===== src/rtl/sisc_pkg.sv =====
// Shared encodings for the SISC multi-cycle controller: opcodes, ALU codes and FSM states.
package sisc_pkg;

  typedef enum logic [2:0] {
    StStart,
    StFetch,
    StDecode,
    StExec,
    StMem,
    StWb,
    StHalt
  } state_e;

  localparam logic [3:0] OP_NOP     = 4'h0;
  localparam logic [3:0] OP_ALU_REG = 4'h1;
  localparam logic [3:0] OP_ALU_IMM = 4'h2;
  localparam logic [3:0] OP_LOAD    = 4'h3;
  localparam logic [3:0] OP_STORE   = 4'h4;
  localparam logic [3:0] OP_BRA     = 4'h5;
  localparam logic [3:0] OP_BNE     = 4'h6;
  localparam logic [3:0] OP_HALT    = 4'hF;

  localparam logic [3:0] ALU_ADD = 4'h1;

  function automatic logic op_is_legal(input logic [3:0] op);
    return (op <= OP_BNE) || (op == OP_HALT);
  endfunction

endpackage


===== src/rtl/sisc_mc_ctrl_if.sv =====
// Decoder inputs, memory handshakes and datapath strobes of the SISC controller.
interface sisc_mc_ctrl_if #(
  parameter int unsigned OPC_W  = 4,
  parameter int unsigned STAT_W = 4
);
  logic [OPC_W-1:0]  opcode;
  logic [STAT_W-1:0] mm;
  logic [STAT_W-1:0] stat;
  logic              imem_ack;
  logic              dmem_ack;

  logic              imem_req;
  logic              ir_load;
  logic              pc_write;
  logic              pc_sel;
  logic              rf_we;
  logic              wb_sel;
  logic [3:0]        alu_op;
  logic              alu_imm;
  logic              stat_en;
  logic              dmem_req;
  logic              dmem_we;
  logic              halted;
  logic [1:0]        err;

  modport master (
    input  opcode, mm, stat, imem_ack, dmem_ack,
    output imem_req, ir_load, pc_write, pc_sel, rf_we, wb_sel, alu_op, alu_imm, stat_en,
           dmem_req, dmem_we, halted, err
  );

  modport slave (
    output opcode, mm, stat, imem_ack, dmem_ack,
    input  imem_req, ir_load, pc_write, pc_sel, rf_we, wb_sel, alu_op, alu_imm, stat_en,
           dmem_req, dmem_we, halted, err
  );

endinterface


===== src/rtl/sisc_wait_cnt.sv =====
// Memory-ack wait counter; o_expire flags the cycle in which the count would reach TIMEOUT.
module sisc_wait_cnt #(
  parameter int unsigned TIMEOUT = 16
) (
  input  logic clk,
  input  logic rst_f,
  input  logic i_clr,
  input  logic i_inc,
  output logic o_expire
);

  localparam int unsigned     CntW    = $clog2(TIMEOUT + 1);
  localparam logic [CntW-1:0] CntMax  = CntW'(TIMEOUT);
  localparam logic [CntW-1:0] CntLast = CntW'(TIMEOUT - 1);

  logic [CntW-1:0] r_cnt;

  always_ff @(posedge clk or negedge rst_f) begin
    if (!rst_f) begin
      r_cnt <= '0;
    end else if (i_clr) begin
      r_cnt <= '0;
    end else if (i_inc && (r_cnt != CntMax)) begin
      r_cnt <= r_cnt + CntW'(1);
    end
  end

  // An ack in the final wait cycle drops i_inc, so it beats the timeout.
  assign o_expire = i_inc && (r_cnt == CntLast);

endmodule


===== src/rtl/sisc_mc_ctrl.sv =====
// Multi-cycle SISC control FSM: fetch/decode/execute/memory/write-back with ack timeouts.
module sisc_mc_ctrl
  import sisc_pkg::*;
#(
  parameter int unsigned OPC_W   = 4,
  parameter int unsigned STAT_W  = 4,
  parameter int unsigned TIMEOUT = 16
) (
  input  logic              clk,
  input  logic              rst_f,
  sisc_mc_ctrl_if.master    io_bus
);

  state_e     r_state;
  state_e     w_state_d;
  logic [1:0] r_err;
  logic [1:0] w_err_d;

  logic [3:0] w_opc;
  logic       w_br_hit;
  logic       w_inc;
  logic       w_clr;
  logic       w_expire;

  logic       w_imem_req;
  logic       w_ir_load;
  logic       w_pc_write;
  logic       w_pc_sel;
  logic       w_rf_we;
  logic       w_wb_sel;
  logic [3:0] w_alu_op;
  logic       w_alu_imm;
  logic       w_stat_en;
  logic       w_dmem_req;
  logic       w_dmem_we;

  assign w_opc    = 4'(io_bus.opcode);
  assign w_br_hit = |(io_bus.stat & io_bus.mm);

  assign w_inc = ((r_state == StFetch) && !io_bus.imem_ack) ||
                 ((r_state == StMem)   && !io_bus.dmem_ack);
  assign w_clr = (w_state_d != r_state) && ((w_state_d == StFetch) || (w_state_d == StMem));

  sisc_wait_cnt #(
    .TIMEOUT (TIMEOUT)
  ) u_wait_cnt (
    .clk      (clk),
    .rst_f    (rst_f),
    .i_clr    (w_clr),
    .i_inc    (w_inc),
    .o_expire (w_expire)
  );

  always_ff @(posedge clk or negedge rst_f) begin
    if (!rst_f) begin
      r_state <= StStart;
      r_err   <= '0;
    end else begin
      r_state <= w_state_d;
      r_err   <= w_err_d;
    end
  end

  always_comb begin
    w_state_d  = r_state;
    w_err_d    = r_err;
    w_imem_req = 1'b0;
    w_ir_load  = 1'b0;
    w_pc_write = 1'b0;
    w_pc_sel   = 1'b0;
    w_rf_we    = 1'b0;
    w_wb_sel   = 1'b0;
    w_alu_op   = 4'h0;
    w_alu_imm  = 1'b0;
    w_stat_en  = 1'b0;
    w_dmem_req = 1'b0;
    w_dmem_we  = 1'b0;

    unique case (r_state)
      StStart: w_state_d = StFetch;

      StFetch: begin
        w_imem_req = 1'b1;
        if (io_bus.imem_ack) begin
          w_ir_load  = 1'b1;
          w_pc_write = 1'b1;
          w_state_d  = StDecode;
        end else if (w_expire) begin
          w_err_d[1] = 1'b1;
          w_state_d  = StHalt;
        end
      end

      StDecode: w_state_d = (w_opc == OP_HALT) ? StHalt : StExec;

      StExec: begin
        w_state_d = StFetch;
        if (w_opc == OP_ALU_REG || w_opc == OP_ALU_IMM) begin
          w_alu_op  = 4'(io_bus.mm);
          w_alu_imm = (w_opc == OP_ALU_IMM);
          w_stat_en = 1'b1;
          w_state_d = StWb;
        end else if (w_opc == OP_LOAD || w_opc == OP_STORE) begin
          w_alu_op  = ALU_ADD;
          w_alu_imm = 1'b1;
          w_state_d = StMem;
        end else if (w_opc == OP_BRA || w_opc == OP_BNE) begin
          w_pc_write = (w_opc == OP_BRA) ? w_br_hit : !w_br_hit;
          w_pc_sel   = w_pc_write;
        end else if (!op_is_legal(w_opc)) begin
          w_err_d[0] = 1'b1;
        end
      end

      StMem: begin
        w_dmem_req = 1'b1;
        w_dmem_we  = (w_opc == OP_STORE);
        if (io_bus.dmem_ack) begin
          w_state_d = (w_opc == OP_STORE) ? StFetch : StWb;
        end else if (w_expire) begin
          w_err_d[1] = 1'b1;
          w_state_d  = StHalt;
        end
      end

      StWb: begin
        w_rf_we   = 1'b1;
        w_wb_sel  = (w_opc == OP_LOAD);
        w_state_d = StFetch;
      end

      StHalt: w_state_d = StHalt;

      default: w_state_d = StHalt;
    endcase
  end

  assign io_bus.imem_req = w_imem_req;
  assign io_bus.ir_load  = w_ir_load;
  assign io_bus.pc_write = w_pc_write;
  assign io_bus.pc_sel   = w_pc_sel;
  assign io_bus.rf_we    = w_rf_we;
  assign io_bus.wb_sel   = w_wb_sel;
  assign io_bus.alu_op   = w_alu_op;
  assign io_bus.alu_imm  = w_alu_imm;
  assign io_bus.stat_en  = w_stat_en;
  assign io_bus.dmem_req = w_dmem_req;
  assign io_bus.dmem_we  = w_dmem_we;
  assign io_bus.halted   = (r_state == StHalt);
  assign io_bus.err      = r_err;

endmodule

===== src/flat_wrapper.sv =====
// flat-port wrapper written by rule: the top's interface ports become plain ports
module sisc_mc_ctrl_flat import sisc_pkg::*;
#(
  parameter int unsigned OPC_W   = 4,
  parameter int unsigned STAT_W  = 4,
  parameter int unsigned TIMEOUT = 16
)
  (clk, rst_f, io_bus_opcode, io_bus_mm, io_bus_stat, io_bus_imem_ack, io_bus_dmem_ack, io_bus_imem_req, io_bus_ir_load, io_bus_pc_write, io_bus_pc_sel, io_bus_rf_we, io_bus_wb_sel, io_bus_alu_op, io_bus_alu_imm, io_bus_stat_en, io_bus_dmem_req, io_bus_dmem_we, io_bus_halted, io_bus_err);
  sisc_mc_ctrl_if #(.OPC_W(OPC_W), .STAT_W(STAT_W)) io_bus_i ();
  input  logic clk;
  input  logic rst_f;
  input wire logic [$bits(io_bus_i.opcode)-1:0] io_bus_opcode;
  input wire logic [$bits(io_bus_i.mm)-1:0] io_bus_mm;
  input wire logic [$bits(io_bus_i.stat)-1:0] io_bus_stat;
  input wire logic [$bits(io_bus_i.imem_ack)-1:0] io_bus_imem_ack;
  input wire logic [$bits(io_bus_i.dmem_ack)-1:0] io_bus_dmem_ack;
  output wire logic [$bits(io_bus_i.imem_req)-1:0] io_bus_imem_req;
  output wire logic [$bits(io_bus_i.ir_load)-1:0] io_bus_ir_load;
  output wire logic [$bits(io_bus_i.pc_write)-1:0] io_bus_pc_write;
  output wire logic [$bits(io_bus_i.pc_sel)-1:0] io_bus_pc_sel;
  output wire logic [$bits(io_bus_i.rf_we)-1:0] io_bus_rf_we;
  output wire logic [$bits(io_bus_i.wb_sel)-1:0] io_bus_wb_sel;
  output wire logic [$bits(io_bus_i.alu_op)-1:0] io_bus_alu_op;
  output wire logic [$bits(io_bus_i.alu_imm)-1:0] io_bus_alu_imm;
  output wire logic [$bits(io_bus_i.stat_en)-1:0] io_bus_stat_en;
  output wire logic [$bits(io_bus_i.dmem_req)-1:0] io_bus_dmem_req;
  output wire logic [$bits(io_bus_i.dmem_we)-1:0] io_bus_dmem_we;
  output wire logic [$bits(io_bus_i.halted)-1:0] io_bus_halted;
  output wire logic [$bits(io_bus_i.err)-1:0] io_bus_err;
  assign io_bus_i.opcode = io_bus_opcode;
  assign io_bus_i.mm = io_bus_mm;
  assign io_bus_i.stat = io_bus_stat;
  assign io_bus_i.imem_ack = io_bus_imem_ack;
  assign io_bus_i.dmem_ack = io_bus_dmem_ack;
  assign io_bus_imem_req = io_bus_i.imem_req;
  assign io_bus_ir_load = io_bus_i.ir_load;
  assign io_bus_pc_write = io_bus_i.pc_write;
  assign io_bus_pc_sel = io_bus_i.pc_sel;
  assign io_bus_rf_we = io_bus_i.rf_we;
  assign io_bus_wb_sel = io_bus_i.wb_sel;
  assign io_bus_alu_op = io_bus_i.alu_op;
  assign io_bus_alu_imm = io_bus_i.alu_imm;
  assign io_bus_stat_en = io_bus_i.stat_en;
  assign io_bus_dmem_req = io_bus_i.dmem_req;
  assign io_bus_dmem_we = io_bus_i.dmem_we;
  assign io_bus_halted = io_bus_i.halted;
  assign io_bus_err = io_bus_i.err;
  sisc_mc_ctrl #(.OPC_W(OPC_W), .STAT_W(STAT_W), .TIMEOUT(TIMEOUT)) u_core (.clk(clk), .rst_f(rst_f), .io_bus(io_bus_i));
endmodule

===== config.mk =====
export PLATFORM = ihp-sg13g2
export DESIGN_NAME = sisc_mc_ctrl_flat
export DESIGN_NICKNAME = d
export VERILOG_FILES = /design/src/rtl/sisc_pkg.sv /design/src/rtl/sisc_mc_ctrl_if.sv /design/src/rtl/sisc_wait_cnt.sv /design/src/rtl/sisc_mc_ctrl.sv /design/src/flat_wrapper.sv
export SDC_FILE = /design/constraint.sdc
export NUM_CORES = 1
export LEC_CHECK = 0
export BUFFER_PORTS_ARGS = -buffer_cell sg13g2_buf_2
export CORE_AREA = 25 25 88 91
export DETAILED_ROUTE_END_ITERATION = 8
export DIE_AREA = 0 0 113 116
export PLACE_DENSITY_LB_ADDON = 0.1
export RECOVER_POWER = 100
export SETUP_SLACK_MARGIN = 0.05
export SLEW_MARGIN = 20
export SYNTH_ARGS = -nofsm -noshare
export SYNTH_HDL_FRONTEND = slang
export SYNTH_SLANG_ARGS = --single-unit

===== constraint.sdc =====
create_clock -name clk -period 3.05 [get_ports clk]
set_input_delay 0.305 -clock clk [delete_from_list [all_inputs] [get_ports clk]]
set_output_delay 0.305 -clock clk [all_outputs]
set_load 0.05 [all_outputs]

# [Word level (Yosys, flattened, before mapping)]
# Cells that the tools add are included.
[classes] add_sub_neg=1 multipliers=0 n_div=0 order_cmp=1 eq_ne=20 n_shift=0 muxes=35 bitwise_logic=5 reduce_logical=21
[ops] operator="$mux 1" count=21
[ops] operator="$mux 3" count=7
[ops] operator="$pmux 3 s5" count=1
[ops] operator="$eq 3x3->1 const B" count=4
[ops] operator="$eq 4x3->1 const B" count=3
[ops] operator="$mux 5" count=2
[ops] operator="$eq 4x2->1 const B" count=2
[ops] operator="$mux 4" count=2
[ops] operator="$eq 3x1->1 const B" count=2
[ops] operator="$eq 3x2->1 const B" count=2
[ops] operator="$logic_or 1x1->1" count=6
[ops] operator="$add 5x1->5 const B" count=1
[ops] operator="$eq 5x4->1 const B" count=1
[ops] operator="$logic_and 1x1->1" count=5
[ops] operator="$ne 5x5->1 const B" count=1
[ops] operator="$reduce_and 5->1" count=1
[ops] operator="$and 4x4->4" count=1
[ops] operator="$eq 4x1->1 const B" count=1
[ops] operator="$eq 4x4->1 const B" count=1
[ops] operator="$le 4x3->1 const B" count=1
[ops] operator="$ne 2x2->1 const B" count=2
[ops] operator="$not 1->1" count=4
[ops] operator="$pmux 1 s2" count=2
[ops] operator="$reduce_bool 2->1" count=2
[ops] operator="other kinds (6)" count=8
[word_totals] register_bits=10 latch_bits=0 mem_bits_rw=0 mem_bits_ro=0 out_inout_bits=17 mem_count=0

# [Logic depth before layout (Yosys ltp)]
# Gate-level depths: netlist of the first run.
[logic_depth] ltp_word=11 depth_mapped=6 mapped_depth_nobuf=5

# [Modules after synthesis]
# Synthesis of the first run repeated with hierarchy kept, for this count alone.
[unflattened] cells_unflattened=108 hier_area_um2=1478.5
[modules_own_cells] module="sisc_mc_ctrl" instances=1 cells_per_inst=83 area_per_inst_um2=1044.9 seq_area_each_um2=244.9
[modules_own_cells] module="sisc_wait_cnt" instances=1 cells_per_inst=25 area_per_inst_um2=433.6 seq_area_each_um2=244.9

# [Worst setup path before layout of the first run]
# OpenSTA, ideal clock, no wires.
[synth_timing] path_type="input to output" from="input io_bus_opcode[2]" to="output io_bus_alu_op[1]" arrival_time_ns=1.418 slack_ns=1.327 stages=4 path_cell_list="buf_8 or2_1 nor3_1 and2_1"
[synth_via] elab_chain_len=4
[synth_rtl] element="start, declared" line_no="flat_wrapper.sv:12" text="input wire logic [$bits(io_bus_i.opcode)-1:0] io_bus_opcode;"
[synth_rtl] element="$eq 4x1->1 / $eq 4x2->1 (equally long branches)" line_no="sisc_mc_ctrl.sv:98" text="if (w_opc == OP_ALU_REG || w_opc == OP_ALU_IMM) begin"
[synth_rtl] element="$logic_or 1x1->1 *" line_no="sisc_mc_ctrl.sv:98"
[synth_rtl] element="$mux 4 *" line_no="sisc_mc_ctrl.sv:98"
[synth_rtl] element="$mux 4 *" line_no="sisc_mc_ctrl.sv:79" text="unique case (r_state)"
[synth_rtl] element="end, declared" line_no="flat_wrapper.sv:23" text="output wire logic [$bits(io_bus_i.alu_op)-1:0] io_bus_alu_op;"
# Every way passes the cells marked *; elsewhere a longest branch is shown, timed or not.

# [Worst setup path in the final report of the first run]
[layout_timing] from="register u_core.r_state[0]" to="output io_bus_alu_op[3]"
[layout_via] elab_chain_len=2
[layout_rtl] element="start, declared" line_no="sisc_mc_ctrl.sv:14" text="state_e r_state;"
[layout_rtl] element="start signal, assigned" line_no="sisc_mc_ctrl.sv:56" text="r_state <= StStart;"
[layout_rtl] element="start signal, assigned" line_no="sisc_mc_ctrl.sv:59" text="r_state <= w_state_d;"
[layout_rtl] element="$eq 3x2->1" line_no="sisc_mc_ctrl.sv:79"
[layout_rtl] element="$mux 4" line_no="sisc_mc_ctrl.sv:79"
# Every way passes these cells.

==> impl_metrics.yaml, run 1 <==
synth:
  synth_commonest_cells: "nor2_1 (11), dfrbpq_1 (10), nor3_1 (10)"
  synth_cell_types: 27
  yosysMostFrequentCell: "nor2_1"
  synth_seq_cells: 10
  syn_inst: 102
  synth_top_area_share_pct: 35.9
  yosys_warnings: 1
  synthTopCellsByArea: "dfrbpq_1 (36%), nor3_1 (6.6%), nor2_1 (5.9%)"
  seq_area_frac_synth_pct: 35.9
  synth-main-ff-cell: "dfrbpq_1"
  syn_avg_cell_area_um2: 13.4
  synth_nets: 118
  yosys.area.top_type: "dfrbpq_1"
  netlist_area_um2: 1360
floorplanning:
  die_w_um: 113
  start_util_pct: 34.0
  die_area_um2: 13100
  die_y_um: 116
  num_io_pins: 33
  core_area_um2: 4010
  tap_cells: 0
  floorplan.rows: 17
setup_path:
  cp.required_ns: 2.74
  crit_family: "simple AND/OR/NAND/NOR gates"
  worstReg2RegEnd: "u_core.u_wait_cnt.r_cnt[4]"
  crit_path_start_kind: "flip-flop"
  slowest_stage: "dfrbpq_1"
  worstPathArrival_ns: 1.36
  cp_slowest_stage_delay_ns: 0.25
  worst-path-buf-inv: 1
  rr_worst_depth: 5
  cp-end-kind: "output pin"
  worst-setup-path-type: "reg2out"
  reg2reg_setup_slack_ns: 1.83
  crit_chain: "nor2b_1 > nand2_1 > nor3_1 > and2_1 > buf_1"
  timing.rr.start: "u_core.r_state[1]"
  path_max_fanout: 7
sta:
  relSlewSlack_pct: 86.3
  finalSetupTns_ns: 0
  finalCritPeriodShare_pct: 54.6
  tightestPinTransition_ns: 0.343
  setup_violations: 0
  worst_slack_ns: 1.38
  finalHoldViolations: 0
  max_freq_mhz: 601
  fin_crit_ns: 1.67
  fin_skew_ns: 0.00532
  drv_slew: 0
  rsz0062_at_grt: "no"
  drv_fanout: 0
routing:
  first_pass_iters: 4
  drt_wl_total_mm: 3.36
  avgViaCountPerCell: 5.98
  drt-initial-drc-count: 72
  post_drt_wl_per_cell_um: 24.4
  antenna_left: 0
  route.vias.total: 825
  post-route-drc-count: 0
min_path:
  hold_end: "u_core.io_bus.err[0]"
  min-delay-start: "u_core.io_bus.err[0]"
  holdPathStages: 2
  hp-class: "reg2reg"
clock_tree:
  hold_buffers: 0
  cts_tree: "built"
  cts_buffers: 3
  cts-root-buf: "buf_2"
  cts_setup_buffers: 0
  path_clk_slew_ns: 0.05
  clock_latency_ns: 0.16
  cts_resized: 0
  clk_path_buf_depth: 2
  cts.sink_count: 10
  cts_htree_levels: 1
place:
  place_congestion: 0.490
  port_buffers: 32
  dp_slack_ns: 1.67
  place_area_um2: 1640
  dp_hpwl_mm: 2.86
finish:
  drive_above_1_share_pct: 13.8
  area_growth_pct: 19.7
  nNetsFinal: 156
  fin_area_um2: 1630
  num-fill-cells: 276
  n_antenna_cell: 0
global_routing:
  grt.total_usage_pct: 3.62
  grt_overflow: 0
  grt_pass1_wl_mm: 5.14
  antenna_found_initial: 0
  grt_max_degree: 9
  grt_pass1_vias: 797
power_and_ir_drop:
  leakage_nw: 151
  p_per_area_nw_per_um2: 146
  peakVddDrop_v: 0.000828
  totalPowerFinal_w: 0.000238
status:
  outcome: "complete, no violations"
run:
  max_cap_viol_count: 0
-- kinds of logic (layout without fill, tap and decap cells) --
family                 count (synthesis)  count (layout)  synth area share [%]
flip-flops                            10              10                  35.9
multiplexers                           1               1                  1.33
buffers and inverters                  9              45                  5.32
AND/OR/NAND/NOR                       60              60                  39.5
XOR/XNOR                               5               5                  5.32
AO/OA/AOI/OAI                         17              17                  12.6
-- registers in the layout, summed over array words and instances (netlist names) --
signal and cells:
u_core.io_bus.err 2, u_core.u_wait_cnt.r_cnt 5, u_core.r_state 3
-- cells in the final DEF (no fill, tap or decap), drive strengths merged --
cell type,count
dfrbpq,10
nor2,12
a22oi,4
nand2b,4
or3,1
inv,7
xnor2,5
and2,5
a221oi,2
nand3,6
nor3,10
buf,38
or2,1
nand2,8
o21ai,7
a21oi,4
and4,1
and3,1
nor2b,6
mux2,1
nand4,2
nor4,3
-- worst max-delay path by stage --
| stage | startpoint | end | slack [ns] | cells after the start |
|---|---|---|---|---|
| floorplan | io_bus_opcode[2] | io_bus_alu_op[1] | 1.33 | 4 |
| finish | u_core.r_state[0] | io_bus_alu_op[3] | 1.38 | 5 |
| global route | u_core.r_state[0] | io_bus_alu_op[3] | 1.24 | 5 |
| global placement | io_bus_mm[0] | io_bus_pc_write | 1.68 | 7 |
| detailed placement | io_bus_opcode[1] | io_bus_alu_op[1] | 1.67 | 6 |
| CTS | u_core.r_state[0] | io_bus_alu_op[1] | 1.48 | 5 |
-- through the flow --
stage               util (%)  std cells  hold WS [ns]
floorplan                  -        102         0.309
global placement        41.0        135         0.271
detailed placement      41.0        135         0.275
CTS                     41.7        138         0.292
global route            40.7        138         0.312
finish                  40.7        138         0.288
-- power by group --
part / switching (W) / total (W) / internal [W]
registers: 0 / 0.000170 / 0.000170
clock network: 0.0000271 / 0.0000468 / 0.0000196
logic: 0.0000112 / 0.0000209 / 0.00000970
-- layout make-up --
class                      count  area [um2]  share of cell area [%]
clock buffer                   3        27.2                    1.67
inverter                       7        39.9                    2.44
multi-input combinational     83         797                    48.8
sequential                    10         490                    30.0
timing repair buffer          35         279                    17.1
-- worst min-delay path, stage by stage, from the launching register on --
cell and delay, ns:
dfrbpq_1 0.18, inv_1 0.04, o21ai_1 0.04
-- layer usage --
metal / routed length (um) / part of all wire, % / global-route usage [%] / vias to the layer above
Metal5: 0 / 0 / 0 / -
Metal4: 63 / 1.9 / 0 / 0
Metal3: 1240 / 37 / 5.26 / 18
Metal2: 2060 / 61 / 9.63 / 370
Metal1: - / - / - / 437
(Power assumes the default switching activity.)
==> run 2, diff against run 1 <==
- ABC_AREA: default -> 1
- clock period: 3.05 -> 1.7 ns (I/O delays scaled with it)
==> run 2 against run 1 <==
- final area rose by 5.1%
- sequential share of layout area decreased by 1.5 points
- via count decreased by 0.12%
- clock skew shrank 0.0021 ns
- combinational power rose by 71%
- highest routed layer unchanged
==> impl_metrics.yaml, run 2 <==
run:
  max_cap_viol_count: 0
routing:
  drt-initial-drc-count: 48
  avgViaCountPerCell: 5.09
  route.vias.total: 824
  post_drt_wl_per_cell_um: 21.4
  first_pass_iters: 4
  post-route-drc-count: 0
  drt_wl_total_mm: 3.46
  antenna_left: 0
synth:
  synth_commonest_cells: "inv_1 (26), nand2_1 (22), nor2_1 (16)"
  synth_nets: 142
  yosys_warnings: 1
  syn_inst: 126
  synth_top_area_share_pct: 33.7
  synthTopCellsByArea: "dfrbpq_1 (34%), nand2_1 (11%), inv_1 (9.7%)"
  netlist_area_um2: 1450
  synth-main-ff-cell: "dfrbpq_1"
  synth_cell_types: 22
  yosysMostFrequentCell: "inv_1"
  yosys.area.top_type: "dfrbpq_1"
  synth_seq_cells: 10
  syn_avg_cell_area_um2: 11.5
  seq_area_frac_synth_pct: 33.7
sta:
  tightestPinTransition_ns: 0.242
  fin_crit_ns: 1.44
  relSlewSlack_pct: 90.3
  drv_slew: 0
  setup_violations: 0
  worst_slack_ns: 0.262
  holdWs_ns: 0.213
  finalSetupTns_ns: 0
  finalCritPeriodShare_pct: 84.6
  drv_fanout: 0
  rsz0062_at_grt: "no"
  finalHoldViolations: 0
  max_freq_mhz: 696
  fin_skew_ns: 0.00320
clock_tree:
  clk_path_buf_depth: 2
  cts-root-buf: "buf_2"
  cts.sink_count: 10
  cts_setup_buffers: 0
  cts_htree_levels: 1
  path_clk_slew_ns: 0.06
  cts_buffers: 3
  hold_buffers: 0
  clock_latency_ns: 0.16
  cts_tree: "built"
  cts_resized: 0
global_routing:
  grt_pass1_vias: 872
  metal3_usage_pct: 6.49
  grt_overflow: 0
  grt_pass1_wl_mm: 5.39
  grt_max_degree: 9
  grt.total_usage_pct: 3.72
  globalRoutemetal4Util_pct: 0
  grt-busiest-layer: "Metal2"
  antenna_found_initial: 0
  grt.metal2_usage_pct: 8.54
floorplanning:
  start_util_pct: 36.2
  floorplan.rows: 17
  die_y_um: 116
  core_area_um2: 4010
  die_area_um2: 13100
  num_io_pins: 33
  die_w_um: 113
  tap_cells: 0
finish:
  area_growth_pct: 18.1
  final_common_cell: "inv_1"
  layout_common_cells: "inv_1 (28), nand2_1 (24), buf_2 (18), buf_1 (18), nor2_1 (16)"
  drive_above_1_share_pct: 14.2
  n_antenna_cell: 0
  nNetsFinal: 180
  regMostFlops: "u_core.u_wait_cnt.r_cnt"
  post-route-util_pct: 42.8
  largest_reg_flops: 5
setup_path:
  cp_slowest_stage_delay_ns: 0.23
  cp-end-kind: "output pin"
  crit_path_start_kind: "flip-flop"
  path_max_fanout: 6
  timing.rr.start: "u_core.r_state[0]"
  cp.required_ns: 1.53
  slowest_stage: "dfrbpq_1"
  crit_start: "u_core.r_state[2]"
  crit_chain: "inv_1 > nand3_1 > nor2_1 > a21oi_1 > a21oi_1 > buf_1"
  worstPathArrival_ns: 1.27
  critPathMostFrequentCell: "a21oi_1"
  worst-setup-path-type: "reg2out"
power_and_ir_drop:
  p_per_area_nw_per_um2: 247
  leakage_nw: 141
  peakVddDrop_v: 0.00243
place:
  place_congestion: 0.549
  dp_slack_ns: 0.467
  dp_hpwl_mm: 3.07
  port_buffers: 32
min_path:
  hp-class: "in2async"
status:
  outcome: "complete, no violations"
[run 2: layout make-up]
| cell class | instances | area (um2) |
|---|---|---|
| inverters | 28 | 152 |
| flip-flops and latches | 10 | 490 |
| multi-input cells | 88 | 780 |
| repair buffers | 33 | 267 |
| fillers | 296 | 2290 |
| clock buffers | 3 | 27.2 |
[run 2: routing by layer]
layer | wire length (um) | part of all wire [%] | vias to the layer above
Metal2 | 1790 | 52 | 349
Metal3 | 1670 | 48 | 2
Metal1 | - | - | 473
Metal5 | 0 | 0 | -
Metal4 | 3 | 0.087 | 0
[run 2: where the power goes]
part	total (W)	switching [W]	internal [W]
logic	0.0000357	0.0000202	0.0000155
registers	0.000304	0.000000503	0.000303
clock network	0.0000845	0.0000492	0.0000351
total	0.000424	0.0000699	0.000354
[run 2: logic make-up (layout without fill, tap and decap cells)]
group           Yosys count  count (layout)  synth area share, %
buf+inv                  28              64                 11.2
compound gates           18              18                 12.2
xor+xnor                  4               4                 4.00
flops                    10              10                 33.7
simple gates             66              66                 38.8
[run 2: path summary, 6_finish.rpt]
path	to	depth (start not counted)	slack (ns)
max reg2reg	u_core.u_wait_cnt.r_cnt[4]	10	0.30
min reg2reg	u_core.io_bus.err[1]	1	0.29
min	u_core.u_wait_cnt.r_cnt[4]	1	0.21
max	io_bus_alu_op[0]	6	0.26
max in group asynchronous	u_core.u_wait_cnt.r_cnt[1]	2	1.20
min in group clk	u_core.io_bus.err[1]	1	0.29
[run 2: critical path, delay by kind of cell, from the launching register on]
kind	cells	cell delay, ns
and+or+nand+nor	2	0.40
buffers and inverters	2	0.32
DFF	1	0.23
AOI/OAI and AO/OA	2	0.17
[run 2: stage by stage]
step                cells  power [W]  area, um2
detailed placement    159   0.000345       1750
floorplan             126   0.000324       1450
global route          162   0.000437       1720
CTS                   162   0.000426       1780
global placement      159   0.000344       1750
finish                162   0.000424       1720
==> run 3, diff against run 2 <==
- clock period: 1.7 -> 1.3 ns (I/O delays scaled with it)
==> run 3 against run 2 <==
- setup slack worse by 0.13 ns
- final cell count up 6.8%
- clock skew down 0.0011 ns
- critical path type is now reg2reg
- die area unchanged
- clock-buffer cell count up 1
- highest routed layer unchanged
- largest power group unchanged
==> impl_metrics.yaml, run 3 (synthesized netlist as in run 2, its figures left out) <==
sta:
  max_freq_mhz: 854
  worst_slack_ns: 0.129
  setup_violations: 0
  finalHoldViolations: 0
  tightestPinTransition_ns: 0.225
  drv_fanout: 0
  rsz0062_at_grt: "yes"
  fin_crit_ns: 1.17
  relSlewSlack_pct: 91.0
  drv_slew: 0
  finalCritPeriodShare_pct: 90.0
  fin_skew_ns: 0.00214
routing:
  drt-initial-drc-count: 48
  antenna_left: 0
  drt-metal2-wl_mm: 1.86
  drt_wl_total_mm: 3.70
  avgViaCountPerCell: 5.15
  first_pass_iters: 4
  wl_metal4_um: 47
  route.vias.total: 891
  metal3_length_mm: 1.79
  post-route-drc-count: 0
  post_drt_wl_per_cell_um: 21.4
clock_tree:
  cts_tree: "built"
  path_clk_slew_ns: 0.06
  clk_path_buf_depth: 2
  cts_htree_levels: 1
  cts_buffers: 3
  cts-root-buf: "buf_2"
  hold_buffers: 0
  cts.sink_count: 10
  clock_latency_ns: 0.16
setup_path:
  reg2reg_setup_slack_ns: 0.13
  cp-end-kind: "flip-flop"
  rr_worst_depth: 11
  worst-setup-path-type: "reg2reg"
  worstPathArrival_ns: 1.21
  crit_path_start_kind: "flip-flop"
  crit_chain: "inv_4 > nor3_2 > nand2b_2 > nand2_2 > nand2_2 > nor2_2 > nand3_1 > buf_4 > nor2_2 > xnor2_1 > a21oi_1"
  worstReg2RegEnd: "u_core.u_wait_cnt.r_cnt[4]"
  cp.required_ns: 1.34
  timing.rr.start: "u_core.r_state[0]"
  path_max_fanout: 7
  cp_slowest_stage_delay_ns: 0.25
  slowest_stage: "dfrbpq_2"
place:
  dp_slack_ns: 0.0665
  dp_hpwl_mm: 3.11
  place_congestion: 0.554
  port_buffers: 32
floorplanning:
  num_io_pins: 33
  die_w_um: 113
  start_util_pct: 36.2
  tap_cells: 0
  floorplan.rows: 17
  core_area_um2: 4010
  die_area_um2: 13100
  die_y_um: 116
finish:
  area_growth_pct: 29.3
  n_antenna_cell: 0
  nNetsFinal: 190
  post-route-util_pct: 46.9
  drive_above_1_share_pct: 26.0
  final_common_cell: "inv_1"
  layout_common_cells: "inv_1 (26), buf_2 (23), buf_1 (23)"
  regMostFlops: "u_core.u_wait_cnt.r_cnt"
  largest_reg_flops: 5
status:
  outcome: "complete, no violations"
global_routing:
  grt_pass1_vias: 911
  grt_pass1_wl_mm: 5.64
  grt_max_degree: 8
  antenna_found_initial: 0
  grt.total_usage_pct: 3.89
  grt_overflow: 0
power_and_ir_drop:
  switching_power_w: 0.0000931
  clkPwrFrac_pct: 21.3
  leakage_nw: 137
  p_int_w: 0.000472
  peakVddDrop_v: 0.00490
  power_frac_seq_pct: 70.3
  comb_power_share_pct: 8.4
  p_per_area_nw_per_um2: 301
  netSwitchingFraction_pct: 16.5
min_path:
  hp-class: "in2async"
run:
  max_cap_viol_count: 0
[run 3: timing repair]
item | 4_1_cts | 5_1_grt
resized for setup | 0 | 10
setup endpoints to repair | 0 | 11
setup buffers | 0 | 9
[run 3: worst max path at each step]
stage                            from                          to  slack, ns  cells past startpoint
detailed placement  u_core.r_state[2]  u_core.u_wait_cnt.r_cnt[4]       0.07                     10
global placement    u_core.r_state[2]  u_core.u_wait_cnt.r_cnt[4]       0.06                     10
floorplan           u_core.r_state[0]  u_core.u_wait_cnt.r_cnt[4]      -0.04                     10
finish              u_core.r_state[0]  u_core.u_wait_cnt.r_cnt[4]       0.13                     11
global route        u_core.r_state[2]             io_bus_pc_write       0.02                      6
CTS                 u_core.r_state[2]  u_core.u_wait_cnt.r_cnt[4]       0.05                     10
[run 3: area by class of cell]
class | instances | area [um2]
fill | 272 | 2130
multi-input combinational | 88 | 831
sequential | 10 | 495
timing repair buffer | 43 | 356
inverter | 28 | 163
clock buffer | 4 | 34.5
[run 3: power by group through the flow]
stage | logic [W] | clock network [W] | registers, W
floorplan | 0.0000173 | 0 | 0.000408
finish | 0.0000477 | 0.000120 | 0.000398
detailed placement | 0.0000488 | 0 | 0.000404
global route | 0.0000533 | 0.000138 | 0.000396
global placement | 0.0000479 | 0 | 0.000404
CTS | 0.0000490 | 0.000123 | 0.000397
[run 3: worst max-delay path: cells and delay by family (launching register included)]
kind                      cells  cell delay [ns]
buffers and inverters         2             0.15
DFF                           1             0.25
and+or+nand+nor               7             0.53
xor gates and xnor gates      1             0.06
AOI/OAI and AO/OA             1             0.06
[run 3: metrics by stage]
stage                     hold WS [ns]  total power [W]  area [um2]  TNS, ns  cells
after floorplan                  0.227         0.000425        1480  -0.0816    126
after global placement           0.274         0.000452        1780        0    160
after detailed placement         0.277         0.000453        1780        0    160
after CTS                        0.197         0.000569        1820        0    164
after global routing             0.273         0.000588        1880        0    173
final                            0.267         0.000565        1880        0    173
[run 3: layer usage]
metal,vias to the layer above,share of wire (%),global-route usage (%)
Metal1,492,-,-
Metal2,389,50,8.65
Metal3,10,48,7.03
Metal4,0,1.3,0
Metal5,-,0,0
